===== config.mk =====
export PLATFORM = asap7
export DESIGN_NAME = sha256_block_seq
export DESIGN_NICKNAME = d
export VERILOG_FILES = /design/src/rtl/sha256_pkg.sv /design/src/rtl/sha256_word_buf.sv /design/src/rtl/sha256_block_seq.sv
export SDC_FILE = /design/constraint.sdc
export NUM_CORES = 2
export LEC_CHECK = 0
export BUFFER_PORTS_ARGS = -buffer_cell BUFx2_ASAP7_75t_R
export CAP_MARGIN = 40
export CORE_AREA = 2 2 35.3 35.5
export CORNER = BC
export DETAILED_ROUTE_END_ITERATION = 6
export DIE_AREA = 0 0 37.3 37.5
export PLACE_DENSITY_LB_ADDON = 0.3
export SYNTH_ARGS = -nofsm -noshare
export SYNTH_HDL_FRONTEND = slang
export SYNTH_HIERARCHICAL = 1
export SYNTH_MINIMUM_KEEP_SIZE = 0
export SYNTH_SLANG_ARGS = --single-unit

===== constraint.sdc =====
# times in ps, capacitances in fF
create_clock -name clk_i -period 400 [get_ports clk_i]
set_input_delay 20 -clock clk_i [delete_from_list [all_inputs] [get_ports clk_i]]
set_output_delay 20 -clock clk_i [all_outputs]
set_load 5 [all_outputs]

===== src/rtl/sha256_pkg.sv =====
// ============================================================================
// sha256_pkg : shared types and geometry for the SHA-256 block sequencer
// Revision   : 1.0
// ============================================================================
`default_nettype none

package sha256_pkg;

    localparam int WordSize   = 32;
    localparam int BlockWidth = 512;
    localparam int NumWords   = BlockWidth / WordSize;

    typedef enum logic [1:0] {
        ST_IDLE = 2'd0,
        ST_FILL = 2'd1,
        ST_HASH = 2'd2,
        ST_DONE = 2'd3
    } state_e;

endpackage

`default_nettype wire


===== src/rtl/sha256_word_buf.sv =====
// ============================================================================
// sha256_word_buf : assembles stream words into one big-endian core block
// Revision        : 1.0
// ============================================================================
`default_nettype none

module sha256_word_buf
    import sha256_pkg::*;
#(
    parameter int WordSize   = sha256_pkg::WordSize,
    parameter int BlockWidth = sha256_pkg::BlockWidth
) (
    input  logic                  clk_i,
    input  logic                  rst_ni,
    input  logic                  clr_i,
    input  logic                  wr_i,
    input  logic [WordSize-1:0]   data_i,
    output logic                  last_word_o,
    output logic [BlockWidth-1:0] block_o
);

    localparam int NUM_WORDS = BlockWidth / WordSize;
    localparam int CNT_W     = $clog2(NUM_WORDS);

    logic [CNT_W-1:0]      word_cnt_q;
    logic [BlockWidth-1:0] block_q;

    assign last_word_o = (word_cnt_q == CNT_W'(NUM_WORDS - 1));
    assign block_o     = block_q;

    // Word 0 lands in the most significant slot of the block.
    always_ff @(posedge clk_i) begin
        if (!rst_ni) begin
            word_cnt_q <= '0;
            block_q    <= '0;
        end else if (clr_i) begin
            word_cnt_q <= '0;
        end else if (wr_i) begin
            block_q[BlockWidth - 1 - WordSize * int'(word_cnt_q) -: WordSize] <= data_i;
            word_cnt_q <= last_word_o ? '0 : word_cnt_q + CNT_W'(1);
        end
    end

endmodule

`default_nettype wire


===== src/rtl/sha256_block_seq.sv =====
// ============================================================================
// sha256_block_seq : feeds stream words to a SHA-256 core block by block and
//                    captures the final digest, with abort and watchdog
// Revision         : 1.0
// ============================================================================
`default_nettype none

module sha256_block_seq
    import sha256_pkg::*;
#(
    parameter int WordSize      = sha256_pkg::WordSize,
    parameter int BlockWidth    = sha256_pkg::BlockWidth,
    parameter int TimeoutCycles = 96
) (
    input  logic                  clk_i,
    input  logic                  rst_ni,
    input  logic                  start_i,
    input  logic                  abort_i,
    input  logic [WordSize-1:0]   s_data_i,
    input  logic                  s_valid_i,
    output logic                  s_ready_o,
    input  logic                  s_last_i,
    output logic [BlockWidth-1:0] block_o,
    output logic                  enable_hash_o,
    output logic                  rst_hash_o,
    input  logic                  hold_i,
    input  logic                  idle_i,
    input  logic                  digest_valid_i,
    input  logic [255:0]          digest_i,
    output logic [255:0]          digest_o,
    output logic                  busy_o,
    output logic                  done_o,
    output logic                  error_o,
    output logic [15:0]           block_cnt_o
);

    localparam int WD_W = $clog2(TimeoutCycles + 1);

    state_e         state_q, state_d;
    logic [15:0]    block_cnt_q, block_cnt_d;
    logic [WD_W-1:0] wd_q, wd_d;
    logic           last_seen_q, last_seen_d;
    logic           error_q, error_d;
    logic [255:0]   digest_q, digest_d;

    logic w_buf_clr, w_buf_wr, w_last_word, w_rst_hash;
    logic w_unused;

    // Core status idle_i and the final-block flag are informational only.
    assign w_unused = ^{idle_i, last_seen_q};

    sha256_word_buf #(
        .WordSize   (WordSize),
        .BlockWidth (BlockWidth)
    ) u_word_buf (
        .clk_i       (clk_i),
        .rst_ni      (rst_ni),
        .clr_i       (w_buf_clr),
        .wr_i        (w_buf_wr),
        .data_i      (s_data_i),
        .last_word_o (w_last_word),
        .block_o     (block_o)
    );

    always_ff @(posedge clk_i) begin
        if (!rst_ni) begin
            state_q     <= ST_IDLE;
            block_cnt_q <= '0;
            wd_q        <= '0;
            last_seen_q <= 1'b0;
            error_q     <= 1'b0;
            digest_q    <= '0;
        end else begin
            state_q     <= state_d;
            block_cnt_q <= block_cnt_d;
            wd_q        <= wd_d;
            last_seen_q <= last_seen_d;
            error_q     <= error_d;
            digest_q    <= digest_d;
        end
    end

    always_comb begin
        state_d     = state_q;
        block_cnt_d = block_cnt_q;
        wd_d        = wd_q;
        last_seen_d = last_seen_q;
        error_d     = error_q;
        digest_d    = digest_q;
        w_buf_clr   = 1'b0;
        w_buf_wr    = 1'b0;
        w_rst_hash  = 1'b0;

        if (abort_i) begin
            w_rst_hash = 1'b1;
            state_d    = ST_IDLE;
        end else begin
            case (state_q)
                ST_IDLE, ST_DONE: begin
                    if (start_i) begin
                        w_rst_hash  = 1'b1;
                        w_buf_clr   = 1'b1;
                        block_cnt_d = '0;
                        error_d     = 1'b0;
                        last_seen_d = 1'b0;
                        state_d     = ST_FILL;
                    end
                end
                ST_FILL: begin
                    if (s_valid_i) begin
                        // A premature last word means the host padding is broken.
                        if (s_last_i && !w_last_word) begin
                            error_d    = 1'b1;
                            w_rst_hash = 1'b1;
                            state_d    = ST_IDLE;
                        end else begin
                            w_buf_wr = 1'b1;
                            if (w_last_word) begin
                                last_seen_d = s_last_i;
                                if (block_cnt_q != 16'hFFFF) begin
                                    block_cnt_d = block_cnt_q + 16'd1;
                                end
                                wd_d    = '0;
                                state_d = ST_HASH;
                            end
                        end
                    end
                end
                ST_HASH: begin
                    if (digest_valid_i) begin
                        digest_d = digest_i;
                        state_d  = ST_DONE;
                    end else if (hold_i) begin
                        last_seen_d = 1'b0;
                        state_d     = ST_FILL;
                    end else if (wd_q == WD_W'(TimeoutCycles - 1)) begin
                        error_d    = 1'b1;
                        w_rst_hash = 1'b1;
                        state_d    = ST_IDLE;
                    end else begin
                        wd_d = wd_q + WD_W'(1);
                    end
                end
                default: state_d = ST_IDLE;
            endcase
        end
    end

    assign s_ready_o     = (state_q == ST_FILL);
    assign enable_hash_o = (state_q == ST_HASH);
    assign busy_o        = (state_q == ST_FILL) || (state_q == ST_HASH);
    assign done_o        = (state_q == ST_DONE);
    assign rst_hash_o    = !rst_ni || w_rst_hash;
    assign error_o       = error_q;
    assign digest_o      = digest_q;
    assign block_cnt_o   = block_cnt_q;

endmodule

`default_nettype wire


======== Word-level counts from Yosys, hierarchy flattened ========
Cells that the tools add are included.
cells by class
  shift-type cells ........................ 2
  $add $sub $neg .......................... 5
  equality and inequality tests ........... 18
  mux-type cells .......................... 44
  reduce and logical (&&, ||, !) cells .... 17
  bitwise operators ....................... 3
operators with widths
  operator                                                                   count
  32-bit by 33-bit variable shift with 543-bit output, first input constant  1
  32-bit by 33-bit variable part select with 543-bit output                  1
  512-bit bitwise mux                                                        1
  16-bit 2-to-1 mux                                                          5
  7-bit 2-to-1 mux                                                           6
  32-bit negation with 33-bit output                                         1
  16-bit one-hot mux with 2 select lines                                     1
  1-bit 2-to-1 mux                                                           19
  16-bit by 1-bit adder with 16-bit output, second input constant            1
  16-bit inequality test, second input constant                              1
  2-bit 2-to-1 mux                                                           7
  7-bit one-hot mux with 2 select lines                                      1
  7-bit AND reduction                                                        2
  2-bit inequality test, second input constant                               6
  9-bit by 9-bit subtractor with 10-bit output, first input constant         1
  2-bit by 1-bit inequality test with 1-bit output, second input constant    4
  8-bit AND reduction                                                        1
  7-bit by 1-bit adder with 7-bit output, second input constant              1
  7-bit equality test, second input constant                                 1
  1-bit one-hot mux with 3 select lines                                      2
  2-bit one-hot mux with 3 select lines                                      1
  2-bit OR reduction                                                         3
  4-bit by 1-bit adder with 4-bit output, second input constant              1
  2-bit equality test, second input constant                                 2
  other kinds (14)                                                           19
word-level totals
  output and inout bits ................... 790
  register bits ........................... 798

======== Longest topological paths before layout ========
  depth after elaboration ................. 8
  gate-level depth with buffers ........... 14

======== Hierarchy ========
The synthesis kept the hierarchy.
by module, submodules not included
  module            cells each  seq. area each (µm²)  instances  area an instance (µm²)
  sha256_word_buf   2,414       150.466               1          296.790
  sha256_block_seq  1,321       82.231                1          170.192

======== Worst setup path before layout ========
No wires, ideal clock.
  kind .................................... register to register
  start ................................... reg u_word_buf.word_cnt_q[0]
  end ..................................... reg u_word_buf.block_q[204] (netlist: u_word_buf/block_o[204])
  path buffers ............................ 3
  period minus slack after synthesis ...... 331.2 ps
  data required time ...................... 384.9 ps
  cell stages (with the launch flop) ...... 15
  arrival ................................. 316.1 ps
  slack ................................... 68.8 ps
  cells stage by stage .................... DFFHQNx1 -> OR2x2 -> OR3x1 -> INVx1 -> INVx1 -> AND3x1 -> OR5x1 -> BUFx3 -> NOR2x1 -> INVx1 -> AND4x1 -> BUFx2 -> BUFx3 -> AOI21x1 -> OA21x2
on the way
  cells in the longest elaborated chain, start to end .. 8
  elaborated cells on any way between the ends .. 13
  those cells by class .................... add/sub (2); eq/ne (1); shift (2); mux (5); reduce/logical (3)
ends and longest elaborated chain
  item                                  RTL line                 source
  start: declaration                    sha256_word_buf.sv:25    logic [CNT_W-1:0] word_cnt_q;
  start signal: assignment              sha256_word_buf.sv:40    word_cnt_q <= last_word_o ? '0 : word_cnt_q + CNT_W'(1);
  4-bit equality test                   sha256_word_buf.sv:28    assign last_word_o = (word_cnt_q == CNT_W'(NUM_WORDS - 1));
  net w_last_word                       sha256_block_seq.sv:46   logic w_buf_clr, w_buf_wr, w_last_word, w_rst_hash;
  1-bit zero test                       sha256_block_seq.sv:112  if (s_last_i && !w_last_word) begin
  1-bit logical AND                     sha256_block_seq.sv:112
  1-bit 2-to-1 mux                      sha256_block_seq.sv:112
  1-bit 2-to-1 mux                      sha256_block_seq.sv:110  if (s_valid_i) begin
  1-bit 2-to-1 mux                      sha256_block_seq.sv:98   case (state_q)
  1-bit 2-to-1 mux                      sha256_block_seq.sv:94   if (abort_i) begin
  2-bit AND reduction (no source line)  --
  end signal: indexed assignment        sha256_word_buf.sv:39    block_q[BlockWidth - 1 - WordSize * int'(word_cnt_q) -: WordSize] <= data_i;
  end: declaration                      sha256_word_buf.sv:26    logic [BlockWidth-1:0] block_q;
The timed path passes the listed nets, and every way through them passes these cells.
A chain may end at the register's enable or synchronous reset.

======== Final worst setup path ========
  start ................................... reg u_word_buf.word_cnt_q[3]
  end ..................................... reg u_word_buf.block_q[168] (netlist: u_word_buf/block_o[168])
Same word-level chain as after synthesis.

==> results.ini <==
[status]
status = complete, no violations

[clocking]
clock_tree.root_cell = BUFx8_ASAP7_75t_R
post_cts.repair.setup_buffers = 0
clockBufferDepth = 3
h-tree-depth = 2
cts_tree = done
worst_skew_pair.late_latency_ps = 81
tritoncts.num_buffers = 42
path_clk_slew_ps = 15
clkSinkCount = 798

[final_layout]
non_filler_instance_count_after_layout = 6230
final_util_pct = 58.7
antenna_cells_inserted = 0
nets = 6188
areaGrowthSynthToFinish_pct = 38.7
fillerInstances = 5097
fraction_of_layout_instances_using_a_drive_strength_above_1_pct = 50.2

[worst_setup_path]
required_ps = 473
critical_path.startpoint_type = flip-flop
worst-setup-path-type = reg2reg
r2r-end = u_word_buf/block_o[168]$_SDFFE_PN0P_
critical_path.max_fanout = 68
r2r.worst_path.cells = 13
worst_setup_path_startpoint = u_word_buf/word_cnt_q[3]$_SDFFE_PP0P_
reg2reg_setup_slack_ps = 1
type_of_destination_of_the_critical_path = flip-flop
capture_point_of_the_worst_path = u_word_buf/block_o[168]$_SDFFE_PN0P_
arrival_ps = 472
critical_path.reg2reg.startpoint = u_word_buf/word_cnt_q[3]$_SDFFE_PP0P_

[place]
detailedPlace.worstSlack_ps = 52.9
port-buffer-count = 1085
hpwlAfterDp_um = 12900
gpl.final_weighted_congestion = 0.637
numPlacedInstances = 4875

[grt]
grt_start_max_net_pins = 183
total_global_route_track_usage_pct = 14.9
grt-ovfl-total = 0
grt_pass1_vias = 37598
wire_length_of_the_first_global_routing_pass_um = 25000

[routing]
vias = 45232
m3_length_um = 8470
drc = 0
wl_per_cell_um = 3.15
route.final.wire_length_um = 19600
detailroute.wirelength.m4_um = 3560
detail_route.first_pass.iterations = 6
post_drt_antenna_nets = 0
viasPerCell = 7.26
first_iter_violations = 1612
sum_of_routed_wire_segments_on_m2_um = 6120

[timing]
drv_slew = 0
max-slew-margin-rel_pct = 6.36
report.final.hold_viol_count = 0
achievable-frequency_mhz = 2510
timing.final.crit_period_ps = 399
worst_max_slew_pin_slew_ps = 300
skew_final_ps = 9.73
rsz_0062_raised_after_global_routing = false
finalSetupViolCount = 0
finalCritPeriodShare_pct = 99.6
final_tns_setup_ps = 0
worst_slack_ps = 1.48

[synthesis]
netlist_area_sq_um = 467
syn-num-nets = 4032
synthTopCellsByArea = DFFHQNx1_ASAP7_75t_R 50%, AND3x1_ASAP7_75t_R 9.9%, INVx1_ASAP7_75t_R 7.6%
syn-instance-count = 3735
synth_largest_area_cell = DFFHQNx1_ASAP7_75t_R
synth.avg_cell_area_sq_um = 0.125
ys_dominant_reg_cell = DFFHQNx1_ASAP7_75t_R
yosys_warnings = 33
synth.distinct_cells = 38
postSynthRegisterBits = 798
synth_largest_type_area_fraction_pct = 49.8
share_of_synthesized_area_occupied_by_flip_flops_and_latches_pct = 49.8
asyncSetResetFlopFracSynth_pct = 0

[die]
dieHeight_um = 37.5
fp.coreArea_sq_um = 1100
dieWidth_um = 37.3
die_area_sq_um = 1400
placement_rows = 123
boundaryPins = 1087
starting_density_pct = 42.3

[run]
drv_cap = 0

[power_and_ir_drop]
power_per_cell_area_nw_per_um2 = 8880
p_leak_nw = 447
power.ir.vdd_worst_v = 0.00478

[hold_path]
min-delay-path-class = in2reg

## worst min-delay path by stage
| stage | endpoint | start | depth (start not counted) | slack (ps) |
|---|---|---|---|---|
| 2_1_floorplan | digest_o[0]$_SDFFE_PN0P_ | digest_i[0] | 1 | 31 |
| 3_3_place_gp | state_q[0]$_SDFFE_PP0P_ | abort_i | 2 | 40 |
| 3_5_place_dp | state_q[0]$_SDFFE_PP0P_ | abort_i | 2 | 41 |
| 4_1_cts | digest_o[213]$_SDFFE_PN0P_ | digest_i[213] | 5 | -16 |
| 5_1_grt | u_word_buf/block_o[181]$_SDFFE_PN0P_ | rst_ni | 3 | -5 |
| 6_report | u_word_buf/block_o[175]$_SDFFE_PN0P_ | rst_ni | 3 | 0.3 |
## power by group
part	total, W	switching (W)	internal [W]
combinational	0.000431	0.000200	0.000230
clock	0.00232	0.00115	0.00117
sequential	0.00300	0.00000156	0.00300
total	0.00575	0.00136	0.00440
## kinds of logic (layout without fill, tap and decap cells)
kind of cell | after synthesis | after routing | synth area share [%]
buf+inv | 1119 | 3306 | 12.9
simple gates | 931 | 931 | 17.8
flops | 798 | 798 | 49.8
xor+xnor | 1 | 1 | 0.0343
compound gates | 886 | 886 | 19.4
## final cells by class
class,instances,area (sq um),area share [%]
multi-input cells,1818,174,26.8
well taps,308,8.98,1.39
repair buffers,2419,178,27.5
inverters,812,35.6,5.50
flip-flops and latches,798,233,35.9
clock buffers,61,16.2,2.50
clock inverters,14,1.94,0.299
## state kept, by name, indices dropped and copies added, names as in the netlist
signal,cells
u_word_buf/block_o,512
digest_o,256
block_cnt_o,16
wd_q,7
u_word_buf/word_cnt_q,4
state_q,2
error_o,1
## routing by layer
metal	global-route usage [%]	part of all wire (%)
M3	26.2	43
M2	31.0	31
M6	0.295	0.23
M7	0	0.046
M4	10.9	18
M5	5.63	7.1
## metrics by stage
step,power [W],instance area [sq um],hold WS [ps]
after global routing,0.00583,648,-5.02
after detailed placement,0.00332,536,40.8
final,0.00575,648,0.339
after CTS,0.00567,627,-16.2
after floorplan,0.00323,467,31.1
after global placement,0.00332,536,40.4
## timing repair
item | in CTS | in global routing
hold endpoints to repair | 726 | 253
endpoints found under the setup margin | 0 | 0
resized for setup | 0 | 0
hold buffers | 992 | 288
## cell usage in the layout (no fill, tap or decap), types with 3 or more instances in the layout
| cell | netlist | final |
|---|---|---|
| BUFx2_ASAP7_75t_R | 219 | 2369 |
| INVx1_ASAP7_75t_R | 807 | 807 |
| DFFHQNx1_ASAP7_75t_R | 798 | 798 |
| AND3x1_ASAP7_75t_R | 531 | 531 |
| AO21x1_ASAP7_75t_R | 398 | 398 |
| OA211x2_ASAP7_75t_R | 264 | 264 |
| NAND2x1_ASAP7_75t_R | 263 | 263 |
| OA21x2_ASAP7_75t_R | 74 | 74 |
| AOI21x1_ASAP7_75t_R | 65 | 65 |
| AO21x2_ASAP7_75t_R | 60 | 60 |
| AND2x2_ASAP7_75t_R | 49 | 49 |
| BUFx3_ASAP7_75t_R | 67 | 39 |
| BUFx16f_ASAP7_75t_R | 0 | 38 |
| OR3x1_ASAP7_75t_R | 25 | 24 |
| BUFx6f_ASAP7_75t_R | 13 | 14 |
| OR4x1_ASAP7_75t_R | 13 | 13 |
| AO32x1_ASAP7_75t_R | 10 | 10 |
| AND4x1_ASAP7_75t_R | 9 | 8 |
| OR2x2_ASAP7_75t_R | 7 | 7 |
| NOR2x1_ASAP7_75t_R | 6 | 6 |
| OAI21x1_ASAP7_75t_R | 6 | 6 |
| BUFx8_ASAP7_75t_R | 0 | 6 |
| BUFx4f_ASAP7_75t_R | 5 | 6 |
| OR5x1_ASAP7_75t_R | 5 | 5 |
| AOI221x1_ASAP7_75t_R | 5 | 5 |
| INVx3_ASAP7_75t_R | 0 | 5 |
| BUFx12_ASAP7_75t_R | 0 | 5 |
| OR5x2_ASAP7_75t_R | 5 | 5 |
| OR4x2_ASAP7_75t_R | 4 | 4 |
| INVx6_ASAP7_75t_R | 0 | 4 |
| NAND2x2_ASAP7_75t_R | 3 | 3 |
| INVx2_ASAP7_75t_R | 3 | 3 |
| NOR3x1_ASAP7_75t_R | 3 | 3 |
| AOI211x1_ASAP7_75t_R | 3 | 3 |
| BUFx24_ASAP7_75t_R | 0 | 3 |
## cell usage after synthesis, drive strengths merged (7+ instances only)
cell type and n:
OR5 10, AND3 531, OR3 27, DFFHQN 798, NAND2 266, AND4 9
OA211 264, OR4 17, INV 812, NOR2 8, OR2 7, BUF 307
AO32 10, AND2 49, AOI21 65, OA21 74, AO21 458
## critical path, stage by stage, from the launching register on
cell,delay (ps)
DFFHQNx1_ASAP7_75t_R,62
OR3x1_ASAP7_75t_R,32
INVx1_ASAP7_75t_R,10
INVx1_ASAP7_75t_R,13
AND3x1_ASAP7_75t_R,15
OR5x1_ASAP7_75t_R,37
NOR2x1_ASAP7_75t_R,27
INVx1_ASAP7_75t_R,19
AND4x2_ASAP7_75t_R,26
BUFx6f_ASAP7_75t_R,22
AND3x1_ASAP7_75t_R,33
BUFx2_ASAP7_75t_R,14
OA21x2_ASAP7_75t_R,16
BUFx2_ASAP7_75t_R,14
No activity file was read; power rests on OpenSTA's default activity.
